`src/rtl/mux_piso_if.sv`:
```
// Parallel-in / serial-out handshake bundle for mux_piso_sequencer.
// master = word producer and serial consumer, slave = the sequencer itself.
interface mux_piso_if #(
  parameter int SEL_W = 3
);
  localparam int WIDTH = 2 ** SEL_W;

  // Valid/ready rule on both channels: a transfer happens on a rising clk edge
  // where valid && ready are both high; the sender holds its data stable while
  // valid is high and ready is low, and ready may depend on the other channel.
  logic [WIDTH-1:0] in_data;
  logic             in_valid;
  logic             in_ready;
  logic [SEL_W-1:0] sel;
  logic             ser_bit;
  logic             ser_valid;
  logic             ser_ready;
  logic             ser_first;
  logic             ser_last;
  logic             busy;
  logic [1:0]       dbg_state;

  modport master (
    output in_data, in_valid, ser_ready,
    input  in_ready, sel, ser_bit, ser_valid, ser_first, ser_last, busy, dbg_state
  );

  modport slave (
    input  in_data, in_valid, ser_ready,
    output in_ready, sel, ser_bit, ser_valid, ser_first, ser_last, busy, dbg_state
  );
endinterface

```
`src/rtl/mux_piso_sequencer.sv`:
```
// Word-in, bit-out sequencer driving the select lines of an 8:1 mux stage.
// Define MUX_PISO_PARITY_EN to append an even-parity beat to every frame.
module mux_piso_sequencer #(
  parameter int SEL_W     = 3,
  parameter bit MSB_FIRST = 1'b0
) (
  input logic       clk,
  input logic       rst_n,
  mux_piso_if.slave bus
);
  localparam int WIDTH = 2 ** SEL_W;
  localparam logic [SEL_W-1:0] SEL_START = MSB_FIRST ? SEL_W'(WIDTH - 1) : '0;
  localparam logic [SEL_W-1:0] SEL_END   = MSB_FIRST ? '0 : SEL_W'(WIDTH - 1);
  localparam logic [SEL_W-1:0] SEL_ONE   = SEL_W'(1);
  localparam logic [SEL_W:0]   BEAT_ONE  = (SEL_W + 1)'(1);

  typedef enum logic [1:0] {
    IDLE  = 2'd0,
    SHIFT = 2'd1
`ifdef MUX_PISO_PARITY_EN
    , PAR = 2'd2
`endif
  } state_t;

  state_t           state;
  logic [WIDTH-1:0] word_reg;
  logic [SEL_W-1:0] sel_cnt;
  logic [SEL_W:0]   beat_cnt;

  logic at_end;
  logic final_beat;
  logic beat_fire;
  logic load;

  assign at_end = (state == SHIFT) && (sel_cnt == SEL_END);

  // The final beat of a frame is where the next word may be accepted.
`ifdef MUX_PISO_PARITY_EN
  assign final_beat  = (state == PAR);
  assign bus.ser_bit = (state == PAR) ? ^word_reg : word_reg[sel_cnt];
`else
  assign final_beat  = at_end;
  assign bus.ser_bit = word_reg[sel_cnt];
`endif

  assign bus.in_ready  = (state == IDLE) || (final_beat && bus.ser_ready);
  assign bus.ser_valid = (state != IDLE);
  assign bus.busy      = (state != IDLE);
  assign bus.sel       = sel_cnt;
  assign bus.ser_first = (state == SHIFT) && (beat_cnt == '0);
  assign bus.ser_last  = final_beat;
  assign bus.dbg_state = state;

  assign beat_fire = bus.ser_valid && bus.ser_ready;
  assign load      = bus.in_valid && bus.in_ready;

  always_ff @(posedge clk) begin
    if (!rst_n) begin
      state    <= IDLE;
      word_reg <= '0;
      sel_cnt  <= SEL_START;
      beat_cnt <= '0;
    end else if (load) begin
      // Covers both a load from IDLE and a back-to-back load on the final beat.
      word_reg <= bus.in_data;
      sel_cnt  <= SEL_START;
      beat_cnt <= '0;
      state    <= SHIFT;
    end else if (beat_fire) begin
      if (final_beat) begin
        state <= IDLE;
`ifdef MUX_PISO_PARITY_EN
      end else if (at_end) begin
        state    <= PAR;
        beat_cnt <= beat_cnt + BEAT_ONE;
`endif
      end else begin
        sel_cnt  <= MSB_FIRST ? (sel_cnt - SEL_ONE) : (sel_cnt + SEL_ONE);
        beat_cnt <= beat_cnt + BEAT_ONE;
      end
    end
  end
endmodule

```
`src/flat_wrapper.sv`:
```
// flat-port wrapper written by rule: the top's interface ports become plain ports
module mux_piso_sequencer_flat 
#(
  parameter int SEL_W     = 3,
  parameter bit MSB_FIRST = 1'b0
)
  (clk, rst_n, bus_in_data, bus_in_valid, bus_ser_ready, bus_in_ready, bus_sel, bus_ser_bit, bus_ser_valid, bus_ser_first, bus_ser_last, bus_busy, bus_dbg_state);
  mux_piso_if #(.SEL_W(SEL_W)) bus_i ();
  input logic clk;
  input logic rst_n;
  input wire logic [$bits(bus_i.in_data)-1:0] bus_in_data;
  input wire logic [$bits(bus_i.in_valid)-1:0] bus_in_valid;
  input wire logic [$bits(bus_i.ser_ready)-1:0] bus_ser_ready;
  output wire logic [$bits(bus_i.in_ready)-1:0] bus_in_ready;
  output wire logic [$bits(bus_i.sel)-1:0] bus_sel;
  output wire logic [$bits(bus_i.ser_bit)-1:0] bus_ser_bit;
  output wire logic [$bits(bus_i.ser_valid)-1:0] bus_ser_valid;
  output wire logic [$bits(bus_i.ser_first)-1:0] bus_ser_first;
  output wire logic [$bits(bus_i.ser_last)-1:0] bus_ser_last;
  output wire logic [$bits(bus_i.busy)-1:0] bus_busy;
  output wire logic [$bits(bus_i.dbg_state)-1:0] bus_dbg_state;
  assign bus_i.in_data = bus_in_data;
  assign bus_i.in_valid = bus_in_valid;
  assign bus_i.ser_ready = bus_ser_ready;
  assign bus_in_ready = bus_i.in_ready;
  assign bus_sel = bus_i.sel;
  assign bus_ser_bit = bus_i.ser_bit;
  assign bus_ser_valid = bus_i.ser_valid;
  assign bus_ser_first = bus_i.ser_first;
  assign bus_ser_last = bus_i.ser_last;
  assign bus_busy = bus_i.busy;
  assign bus_dbg_state = bus_i.dbg_state;
  mux_piso_sequencer #(.SEL_W(SEL_W), .MSB_FIRST(MSB_FIRST)) u_core (.clk(clk), .rst_n(rst_n), .bus(bus_i));
endmodule
```
`config.mk`:
```
export PLATFORM = asap7
export DESIGN_NAME = mux_piso_sequencer_flat
export DESIGN_NICKNAME = d
export VERILOG_FILES = /design/src/rtl/mux_piso_if.sv /design/src/rtl/mux_piso_sequencer.sv /design/src/flat_wrapper.sv
export SDC_FILE = /design/constraint.sdc
export NUM_CORES = 1
export LEC_CHECK = 0
export ABC_AREA = 1
export BUFFER_PORTS_ARGS = -buffer_cell BUFx2_ASAP7_75t_R
export CAP_MARGIN = 0
export CORE_MARGIN = 1
export CORE_UTILIZATION = 37
export CORNER = TC
export DETAILED_ROUTE_END_ITERATION = 6
export GPL_ROUTABILITY_DRIVEN = 0
export GPL_TIMING_DRIVEN = 0
export PLACE_DENSITY = 0.67
export SLEW_MARGIN = 10
export SYNTH_ARGS = -nofsm -noshare
export SYNTH_HDL_FRONTEND = slang
export SYNTH_SLANG_ARGS = --single-unit
```
`constraint.sdc`:
```
# times in ps, capacitances in fF
create_clock -name clk -period 180 [get_ports clk]
set_input_delay 18 -clock clk [delete_from_list [all_inputs] [get_ports clk]]
set_output_delay 18 -clock clk [all_outputs]
set_load 2 [all_outputs]
```
# Word level (Yosys, flattened, before mapping)
# Index checks and enable logic that the tools add are counted.
[classes]
mux = 5
n_bitwise = 2
n_reduce_logical = 13
n_eq_ne = 1
addsub = 2
order_cmp = 1
[ops]
columns = ["op", "n"]
rows = [
  ["1-bit logical AND", 5],
  ["4-bit by 1-bit adder with 4-bit output (second input constant)", 1],
  ["4-bit zero test", 1],
  ["3-bit by 4-bit < comparator with 1-bit output (second input constant)", 1],
  ["1-bit two-way mux", 4],
  ["2-bit AND reduction", 2],
  ["2-bit nonzero test", 2],
  ["3-bit by 1-bit adder with 3-bit output (second input constant)", 1],
  ["1-bit binary-select mux with 3-bit select", 1],
  ["3-bit equality test (second input constant)", 1],
  ["2-bit zero test", 1],
  ["1-bit inverter", 2],
  ["2-bit OR reduction", 1],
  ["1-bit logical OR", 1],
]
[word_totals]
inputBits = 12
out_inout_bits = 11
regBits = 16
wordCells = 28

# Longest topological paths before layout
# Gate-level depths: netlist (run 1).
[logic_depth]
word_depth = 7
ltp_mapped = 6
mapped_depth_nobuf = 6

# Least setup slack after synthesis (run 1)
# OpenSTA, ideal clock, no wires.
[synth_timing]
path_kind = "register to register"
start = "register u_core.state[0], in the netlist u_core.bus.dbg_state[0]"
end = "register u_core.sel_cnt[1], in the netlist u_core.bus.sel[1]"
path_stages_with_launch = 7
setup_slack_ps = -17.9
t_arrival_ps = 176.9
synth_period_minus_slack_ps = 197.9
path_buffers = 0
required_time_ps = 159.0
setup_time_ps = 21.0
cell_sequence = "DFFHQNx1 -> INVx2 -> NAND2x1 -> NOR2x1 -> NAND2x1 -> NAND2x1 -> NOR2x1"
[synth_between]
elab_chain_cells = 5
elab_cells_between_ends = 9
classes_between = "bitwise: 1; reduce/logical: 8"
[synth_rtl]
columns = ["item", "line", "rtl"]
rows = [
  ["start, declared", "mux_piso_sequencer.sv:25", "state_t state;"],
  ["start signal, assigned", "mux_piso_sequencer.sv:59", "state <= IDLE;"],
  ["start signal, assigned", "mux_piso_sequencer.sv:68", "state <= SHIFT;"],
  ["start signal, assigned", "mux_piso_sequencer.sv:71", "state <= IDLE;"],
  ["1-bit logical AND", "mux_piso_sequencer.sv:35", "assign at_end = (state == SHIFT) && (sel_cnt == SEL_END);"],
  ["1-bit logical AND", "mux_piso_sequencer.sv:46", "assign bus.in_ready = (state == IDLE) || (final_beat && bus.ser_ready);"],
  ["1-bit logical OR", "mux_piso_sequencer.sv:46", ""],
  ["1-bit logical AND", "mux_piso_sequencer.sv:55", "assign load = bus.in_valid && bus.in_ready;"],
  ["2-bit OR reduction (no source line)", "n/a", ""],
  ["end signal, assigned", "mux_piso_sequencer.sv:78", "sel_cnt <= MSB_FIRST ? (sel_cnt - SEL_ONE) : (sel_cnt + SEL_ONE);"],
  ["end, declared", "mux_piso_sequencer.sv:27", "logic [SEL_W-1:0] sel_cnt;"],
]
# Parallel ways exist; a longest one is shown, timed or not.
# A chain may end at the register's enable or synchronous reset.

# Worst setup path after layout (run 1)
[layout_timing]
start = "register u_core.sel_cnt[0], in the netlist u_core.bus.sel[0]"
end = "output port bus_ser_bit"
[layout_between]
elab_chain_cells = 2
[layout_rtl]
columns = ["item", "line", "rtl"]
rows = [
  ["1-bit binary-select mux with 3-bit select", "mux_piso_sequencer.sv:43", "assign bus.ser_bit = word_reg[sel_cnt];"],
  ["1-bit two-way mux (implied by the code)", "mux_piso_sequencer.sv:43", ""],
  ["end, declared", "flat_wrapper.sv:16", "output wire logic [$bits(bus_i.ser_bit)-1:0] bus_ser_bit;"],
]
# Every way passes these cells. The select of a mux whose other input is x is not followed.

==> flow_summary.json, run 1 <==
{
  "vias_per_cell": 5.13,
  "timing.fmax_mhz": 4160,
  "skew_ps": 3.44,
  "r2r-start": "u_core.bus.sel[0]",
  "numPortBuffers": 21,
  "grt_max_degree": 11,
  "grt_pass1_vias": 1051,
  "core_area_sq_um": 35.9,
  "clk_latency_ps": 44,
  "ff2ff_path_depth": 9,
  "seq_power_share_pct": 47.7,
  "critical_path_class": "reg -> out",
  "power_density_nw_per_um2": 11100,
  "swShare_pct": 29.9,
  "ys_warn_count": 1,
  "wl_per_cell_microns": 1.25,
  "slowest_delay_ps": 57,
  "syn_avg_cell_area_sq_um": 0.124,
  "ys_seq_area_share_pct": 33.6,
  "power_frac_comb_pct": 28.2,
  "ctsHtreeMaxLevel": 1,
  "nets": 177,
  "layout_min_cycle_time_ps": 240,
  "clk_pin_slew_worst_paths_ps": 30,
  "slew_headroom_pct": 69.3,
  "hold_violations": 0,
  "r2r_end": "u_core.word_reg[4]",
  "rsz0062_at_grt": "true",
  "status": "finished with violations",
  "period_share_pct": 133,
  "wirelength_microns": 260,
  "p_int_uw": 165,
  "fin_util_pct": 58.9,
  "numCtsBuffers": 3,
  "fp.dieArea_sq_um": 66.0,
  "die_h_microns": 8.12,
  "layout_setup_ws_ps": -60.2,
  "fillers": 159,
  "arrival_ps": 222,
  "dpl.cell_count": 177,
  "instances_no_fill": 208,
  "grt_usage_pct": 5.18,
  "p_switching_uw": 70.4,
  "tightest_slew_ps": 98.2,
  "drtPass1Iterations": 2,
  "num_vias": 1066,
  "drc": 0,
  "layout_commonest_cell": "BUFx2",
  "syn_inst": 112,
  "start_util_pct": 38.6,
  "final_cell_mix": "BUFx2, AOI21x1, BUFx3, DFFHQNx1, BUFx6f",
  "root_buffer": "BUFx2",
  "endpoint": "bus_ser_bit",
  "finalSetupViolCount": 25,
  "area_growth_pct": 52.6,
  "ir_drop_v": 0.00326,
  "endpoint_kind": "primary output",
  "worst_setup_path_start_kind": "flop",
  "maxSlewViolCount": 0,
  "ios": 23,
  "crit_path_max_fanout": 8,
  "largest_reg_flops": 8,
  "cp-startpoint": "u_core.bus.sel[0]",
  "drt-initial-drc-count": 16,
  "rows": 22,
  "leakagePower_uw": 0.0220,
  "cts_tree": "done",
  "hp-class": "in -> reg",
  "grt_pass1_wl_microns": 431,
  "synth_area_sq_um": 13.9,
  "fp.dieW_microns": 8.12,
  "grt_overflow": 0,
  "hpwlAfterDp_microns": 183,
  "pre_cts_slack_ps": -25.9,
  "diodes": 0,
  "cts_max_path_buffers": 2,
  "cts.sinks": 16,
  "worstPathRequired_ps": 162,
  "r2r_setup_slack_ps": -57,
  "synth_cell_types": 22,
  "crit_slowest_cell": "DFFHQNx1",
  "violations": "negative setup slack",
  "path_cells": "BUFx6f, INVx6, NOR2x1, OA21x2, OAI21x1, NAND2x1, BUFx3",
  "synthesis.nets": 124,
  "ys_seq_elements": 16,
  "ant_nets": 0,
  "maxCapViolCount": 0,
  "p_clk_share_pct": 24.1,
  "drive_gt1_share_pct": 51.8
}
critical path: cells and delay by family, from the launching register on:
kind / cells / cell delay, ps
compound gates: 2 / 39
buf+inv: 3 / 59
simple gates: 2 / 20
flops: 1 / 57
synthesized netlist by cell type (all sizes together):
cell type  number  area, sq um
AND2            1       0.0875
AND3            1       0.0875
AND4            1        0.102
AO21            6        0.525
AOI21          16         1.87
BUF             6        0.598
DFFHQN         16         4.67
INV            18        0.860
NAND2          15         1.31
NAND3           1        0.160
NOR2           10        0.933
NOR3            1        0.292
OA21            3        0.306
OAI21          11         1.28
OR4             1        0.102
TIELO           1       0.0437
XOR2            4        0.642
through the flow:
stage	cell area (sq um)	hold WS, ps	power [uW]	TNS (ps)
final	21.2	5.97	236	-955
after global routing	21.2	3.89	243	-1120
after CTS	20.2	6.21	233	-710
after detailed placement	16.9	43.1	164	-403
after global placement	16.9	42.5	164	-384
after floorplan	14.1	21.1	152	-189
power groups by stage:
stage | Clock [uW] | Sequential (uW) | Combinational, uW
3_3_place_gp | 0 | 117 | 46.7
2_1_floorplan | 0 | 117 | 34.9
4_1_cts | 58.2 | 113 | 62.0
6_report | 56.8 | 112 | 66.4
3_5_place_dp | 0 | 117 | 46.9
5_1_grt | 61.4 | 113 | 69.1
cell type report:
| cell class | count | area, sq um | share of cell area, % |
|---|---|---|---|
| multi-input combinational | 71 | 8.22 | 38.9 |
| timing repair buffer | 48 | 4.87 | 23.0 |
| inverter | 18 | 1.08 | 5.10 |
| clock buffer | 4 | 0.292 | 1.38 |
| tap | 44 | 1.28 | 6.06 |
| buffer | 6 | 0.685 | 3.24 |
| sequential | 16 | 4.68 | 22.1 |
| tie | 1 | 0.0437 | 0.207 |
what timing repair did:
| action | CTS | global route |
|---|---|---|
| gates resized for setup | 31 | 16 |
| setup buffers | 13 | 5 |
| endpoints found under the setup margin | 26 | 26 |
| hold buffers | 10 | 0 |
| pin swaps | 11 | 10 |
| endpoints found under the hold margin | 9 | 0 |
worst min path at each step:
stage          cells past startpoint                       to  slack [ps]           start
2_1_floorplan                      1  u_core.bus.dbg_state[0]          21           rst_n
3_3_place_gp                       3       u_core.word_reg[0]          43  bus_in_data[0]
6_report                           4       u_core.word_reg[2]           6  bus_in_data[2]
3_5_place_dp                       3       u_core.word_reg[1]          43  bus_in_data[1]
5_1_grt                            4       u_core.word_reg[0]           4  bus_in_data[0]
4_1_cts                            4       u_core.word_reg[1]           6  bus_in_data[1]
cell families (layout without fill, tap and decap cells):
| kind of cell | Yosys count | after routing | share of synthesized area, % |
|---|---|---|---|
| other | 1 | 1 | 0.315 |
| XOR/XNOR | 4 | 4 | 4.63 |
| buffers and inverters | 24 | 76 | 10.5 |
| flip-flops | 16 | 16 | 33.6 |
| AND/OR/NAND/NOR | 31 | 31 | 22.2 |
| AO/OA/AOI/OAI | 36 | 36 | 28.7 |
routing by layer:
layer	GRT usage, %	vias up	wire, microns
M1	-	455	-
M2	10.2	550	94
M3	10.4	41	134
M4	2.31	20	16
M5	2.42	0	14
M6	0	0	0
M7	0	-	0
Power figures use the tool's default switching activity.
==> run 2, diff against run 1 <==
--- a/config.mk
+++ b/config.mk
@@ -13,9 +13,9 @@
 export CORNER = TC
 export DETAILED_ROUTE_END_ITERATION = 6
 export GPL_ROUTABILITY_DRIVEN = 0
-export GPL_TIMING_DRIVEN = 0
-export PLACE_DENSITY = 0.67
+export PLACE_DENSITY = 0.65
 export SLEW_MARGIN = 10
 export SYNTH_ARGS = -nofsm -noshare
 export SYNTH_HDL_FRONTEND = slang
 export SYNTH_SLANG_ARGS = --single-unit
+export TNS_END_PERCENT = 30
==> constraint.sdc (replaced) <==
# times in ps, capacitances in fF
create_clock -name clk -period 250 [get_ports clk]
set_input_delay 25 -clock clk [delete_from_list [all_inputs] [get_ports clk]]
set_output_delay 25 -clock clk [all_outputs]
set_load 2 [all_outputs]
==> flow_summary.json, run 2 (same netlist as run 1, synthesis figures left out) <==
{
  "wl_m4_microns": 11,
  "ant_nets": 0,
  "timing.fmax_mhz": 3890,
  "status": "finished with violations",
  "fp.dieArea_sq_um": 66.0,
  "path_cells": "INVx2, NOR2x1, OA21x2, OAI21x1, NAND2x1, BUFx2",
  "m4_usage_pct": 1.31,
  "vias_per_cell": 5.11,
  "die_h_microns": 8.12,
  "crit_path_max_fanout": 6,
  "endpoint_kind": "primary output",
  "drtPass1Iterations": 2,
  "numPortBuffers": 21,
  "m3_usage_pct": 9.16,
  "hold_violations": 1,
  "clk_pin_slew_worst_paths_ps": 27,
  "layout_min_cycle_time_ps": 257,
  "finalSetupViolCount": 4,
  "area_growth_pct": 26.5,
  "m2_usage_pct": 9.88,
  "clk_latency_ps": 43,
  "gr-max-usage-layer": "M2",
  "skew_ps": 2.31,
  "maxCapViolCount": 0,
  "drive_gt1_share_pct": 36.9,
  "rows": 22,
  "ios": 23,
  "nets": 155,
  "setup_tns_ps": -13.9,
  "m2_length_microns": 90,
  "worst_setup_path_start_kind": "flop",
  "instances_no_fill": 185,
  "cts_max_path_buffers": 2,
  "dpl.cell_count": 174,
  "hpwlAfterDp_microns": 185,
  "p_total_uw": 151,
  "final_cell_mix": "BUFx2, AOI21x1, NAND2x1",
  "whs_ps": -0.134,
  "cts.sinks": 16,
  "crit_slowest_cell": "DFFHQNx2",
  "wirelength_microns": 238,
  "start_util_pct": 38.6,
  "slowest_delay_ps": 73,
  "slew_headroom_pct": 68.6,
  "layout_commonest_cell": "BUFx2",
  "maxSlewViolCount": 0,
  "drt-initial-drc-count": 24,
  "core_area_sq_um": 35.9,
  "tightest_slew_ps": 100,
  "fp.dieW_microns": 8.12,
  "wl_per_cell_microns": 1.29,
  "arrival_ps": 232,
  "numCtsBuffers": 3,
  "grt_usage_pct": 4.80,
  "largest_reg_flops": 8,
  "hp-class": "in -> reg",
  "grt_pass1_vias": 985,
  "leakagePower_uw": 0.0153,
  "drc": 0,
  "power_density_nw_per_um2": 8630,
  "pre_cts_slack_ps": 10.2,
  "cts_tree": "done",
  "grt_overflow": 0,
  "grt_pass1_wl_microns": 405,
  "num_vias": 945,
  "m3_length_microns": 118,
  "ir_drop_v": 0.00244,
  "grt_max_degree": 11,
  "diodes": 0,
  "period_share_pct": 103,
  "ctsHtreeMaxLevel": 1,
  "rsz0062_at_grt": "true",
  "worstPathRequired_ps": 225,
  "root_buffer": "BUFx2",
  "violations": "negative hold slack, negative setup slack",
  "critical_path_class": "reg -> out",
  "layout_setup_ws_ps": -7.06
}
==> run 2: changes by cell type in the layout (fill, tap and decap cells not counted), sizes merged <==
cell	before	now
BUF	58	35
==> run 2: final cells by class <==
type | instances | area (sq um)
fill | 200 | 18.4
timing repair buffer | 32 | 2.73
inverter | 18 | 0.860
multi-input combinational | 71 | 7.70
tie | 1 | 0.0437
tap | 44 | 1.28
sequential | 16 | 4.71
clock buffer | 3 | 0.219
==> run 2: final timing paths <==
check                                   startpoint            endpoint  slack [ps]  depth (start not counted)
worst max-delay path             u_core.bus.sel[0]         bus_ser_bit          -7                          6
worst min-delay path                bus_in_data[1]  u_core.word_reg[1]        -0.1                          3
worst max register to register   u_core.bus.sel[0]   u_core.bus.sel[0]          -2                          7
worst min register to register  u_core.word_reg[4]  u_core.word_reg[4]          66                          3
==> run 2: where the power goes <==
group | internal (uW) | switching [uW] | leakage [uW]
clock | 12.5 | 22.5 | 0.000205
sequential | 79.1 | 2.44 | 0.00372
combinational | 15.0 | 19.9 | 0.0114
==> run 2: critical path: cells and delay by family (launching register included) <==
family          cells  cell delay [ps]
flops               1               73
simple gates        2               24
buf+inv             2               49
compound gates      2               41
==> run 2: routing by layer <==
| metal | up-vias | share of wire [%] |
|---|---|---|
| M1 | 410 | - |
| M2 | 484 | 38 |
| M3 | 34 | 50 |
| M4 | 17 | 4.6 |
| M5 | 0 | 7.1 |
| M6 | 0 | 0 |
| M7 | - | 0 |
==> run 2: per-stage QoR <==
| stage | utilization, % | area (sq um) |
|---|---|---|
| final | 48.8 | 17.5 |
| after global routing | 48.8 | 17.5 |
| after CTS | 48.1 | 17.3 |
| after detailed placement | 45.5 | 16.3 |
| after global placement | 45.5 | 16.3 |
| after floorplan | - | 13.9 |
==> run 2: what timing repair did <==
item                                   4_1_cts  5_1_grt
pin swaps                                    1        4
endpoints found under the hold margin        1        1
hold buffers                                 1        1
setup endpoints to repair                    2       11
gates resized for setup                      7        0
setup buffers                                4        2
==> run 3, diff against run 2 <==
--- a/config.mk
+++ b/config.mk
@@ -14,6 +14,7 @@
 export DETAILED_ROUTE_END_ITERATION = 6
 export GPL_ROUTABILITY_DRIVEN = 0
 export PLACE_DENSITY = 0.65
+export RECOVER_POWER = 25
 export SLEW_MARGIN = 10
 export SYNTH_ARGS = -nofsm -noshare
 export SYNTH_HDL_FRONTEND = slang
==> flow_summary.json, run 3 (same netlist as run 1, synthesis figures left out) <==
{
  "wirelength_microns": 238,
  "nets": 155,
  "skew_ps": 2.31,
  "tightest_slew_ps": 100,
  "ctsHtreeMaxLevel": 1,
  "drive_gt1_share_pct": 36.2,
  "whs_ps": -0.134,
  "slew_headroom_pct": 68.6,
  "die_h_microns": 8.12,
  "final_cell_mix": "BUFx2, AOI21x1, INVx1, NAND2x1, DFFHQNx1",
  "diodes": 0,
  "endpoint_kind": "primary output",
  "vias_per_cell": 5.11,
  "rows": 22,
  "hpwlAfterDp_microns": 185,
  "fp.dieArea_sq_um": 66.0,
  "layout_min_cycle_time_ps": 257,
  "power_density_nw_per_um2": 8630,
  "fillers": 199,
  "numCtsBuffers": 3,
  "min-delay-start": "bus_in_data[1]",
  "cts_max_path_buffers": 2,
  "worst_setup_path_start_kind": "flop",
  "finalSetupViolCount": 4,
  "cts.sinks": 16,
  "setup_tns_ps": -13.9,
  "numPortBuffers": 21,
  "ios": 23,
  "period_share_pct": 103,
  "hold_violations": 1,
  "clk_latency_ps": 43,
  "wl_per_cell_microns": 1.29,
  "num_vias": 945,
  "drtPass1Iterations": 2,
  "timing.fmax_mhz": 3890,
  "p_total_uw": 151,
  "clk_pin_slew_worst_paths_ps": 27,
  "layout_setup_ws_ps": -7.06,
  "violations": "negative hold slack, negative setup slack",
  "root_buffer": "BUFx2",
  "cp-startpoint": "u_core.bus.sel[0]",
  "fin_util_pct": 48.8,
  "seqCellArea_sq_um": 4.71,
  "arrival_ps": 232,
  "largest_reg_flops": 8,
  "grt_overflow": 0,
  "crit_path_max_fanout": 6,
  "leakagePower_uw": 0.0153,
  "drt-initial-drc-count": 24,
  "grt_max_degree": 11,
  "cts_tree": "done",
  "critical_path_class": "reg -> out",
  "hp-class": "in -> reg",
  "grt_pass1_wl_microns": 405,
  "core_area_sq_um": 35.9,
  "layout_commonest_cell": "BUFx2",
  "ant_nets": 0,
  "drc": 0,
  "r2r-start": "u_core.bus.sel[0]",
  "multi_input_area_sq_um": 7.70,
  "fp.dieW_microns": 8.12,
  "rsz0062_at_grt": "true",
  "maxSlewViolCount": 0,
  "status": "finished with violations",
  "grt_usage_pct": 4.80,
  "grt_pass1_vias": 985,
  "maxCapViolCount": 0,
  "r2r_setup_slack_ps": -2,
  "ir_drop_v": 0.00244,
  "area_growth_pct": 26.4,
  "worstPathRequired_ps": 225,
  "start_util_pct": 38.6
}
run 3: critical path, stage by stage (launching register included):
cell and delay [ps]:
DFFHQNx2 73, INVx2 27, NOR2x1 14, OA21x2 26, OAI21x1 15, NAND2x1 11
BUFx2 22
run 3: per-stage QoR:
stage / area (sq um) / instances / worst slack (ps)
after global routing: 17.5 / 185 / -16.4
final: 17.5 / 185 / -7.06
after detailed placement: 16.3 / 174 / 10.2
after CTS: 17.3 / 182 / -9.46
after global placement: 16.3 / 174 / 14.0
after floorplan: 13.9 / 112 / 46.6
run 3: layer usage:
| layer | share of wire [%] | GRT usage (%) | routed length (microns) | vias to the layer above |
|---|---|---|---|---|
| M1 | - | - | - | 410 |
| M2 | 38 | 9.88 | 90 | 484 |
| M3 | 50 | 9.16 | 118 | 34 |
| M4 | 4.6 | 1.31 | 11 | 17 |
| M5 | 7.1 | 3.28 | 17 | 0 |
| M6 | 0 | 0 | 0 | 0 |
| M7 | 0 | 0 | 0 | - |
run 3: worst paths after layout:
check                  endpoint  cells after the start
max reg2reg   u_core.bus.sel[0]                      7
max                 bus_ser_bit                      6
min          u_core.word_reg[1]                      3
min reg2reg  u_core.word_reg[4]                      3
run 3: repair_timing:
| action | in CTS | in global routing |
|---|---|---|
| gates resized for setup | 7 | 0 |
| endpoints found under the hold margin | 1 | 1 |
| setup buffers | 4 | 2 |
| cloned | 0 | 0 |
| hold buffers | 1 | 1 |
| endpoints found under the setup margin | 2 | 11 |
| pin swaps | 1 | 4 |
run 3: cell type report:
| class | count | area share [%] |
|---|---|---|
| Clock buffer | 3 | 1.25 |
| Timing Repair Buffer | 32 | 15.6 |
| Tie cell | 1 | 0.250 |
| Sequential cell | 16 | 26.9 |
| Multi-Input combinational cell | 71 | 43.9 |
| Tap cell | 44 | 7.32 |
| Inverter | 18 | 4.83 |
run 3: where the power goes:
group          internal (uW)  total, uW  switching, uW
clock network           12.5       35.0           22.5
logic                   15.0       34.9           19.9
registers               79.1       81.4           2.36
total                    107        151           44.8
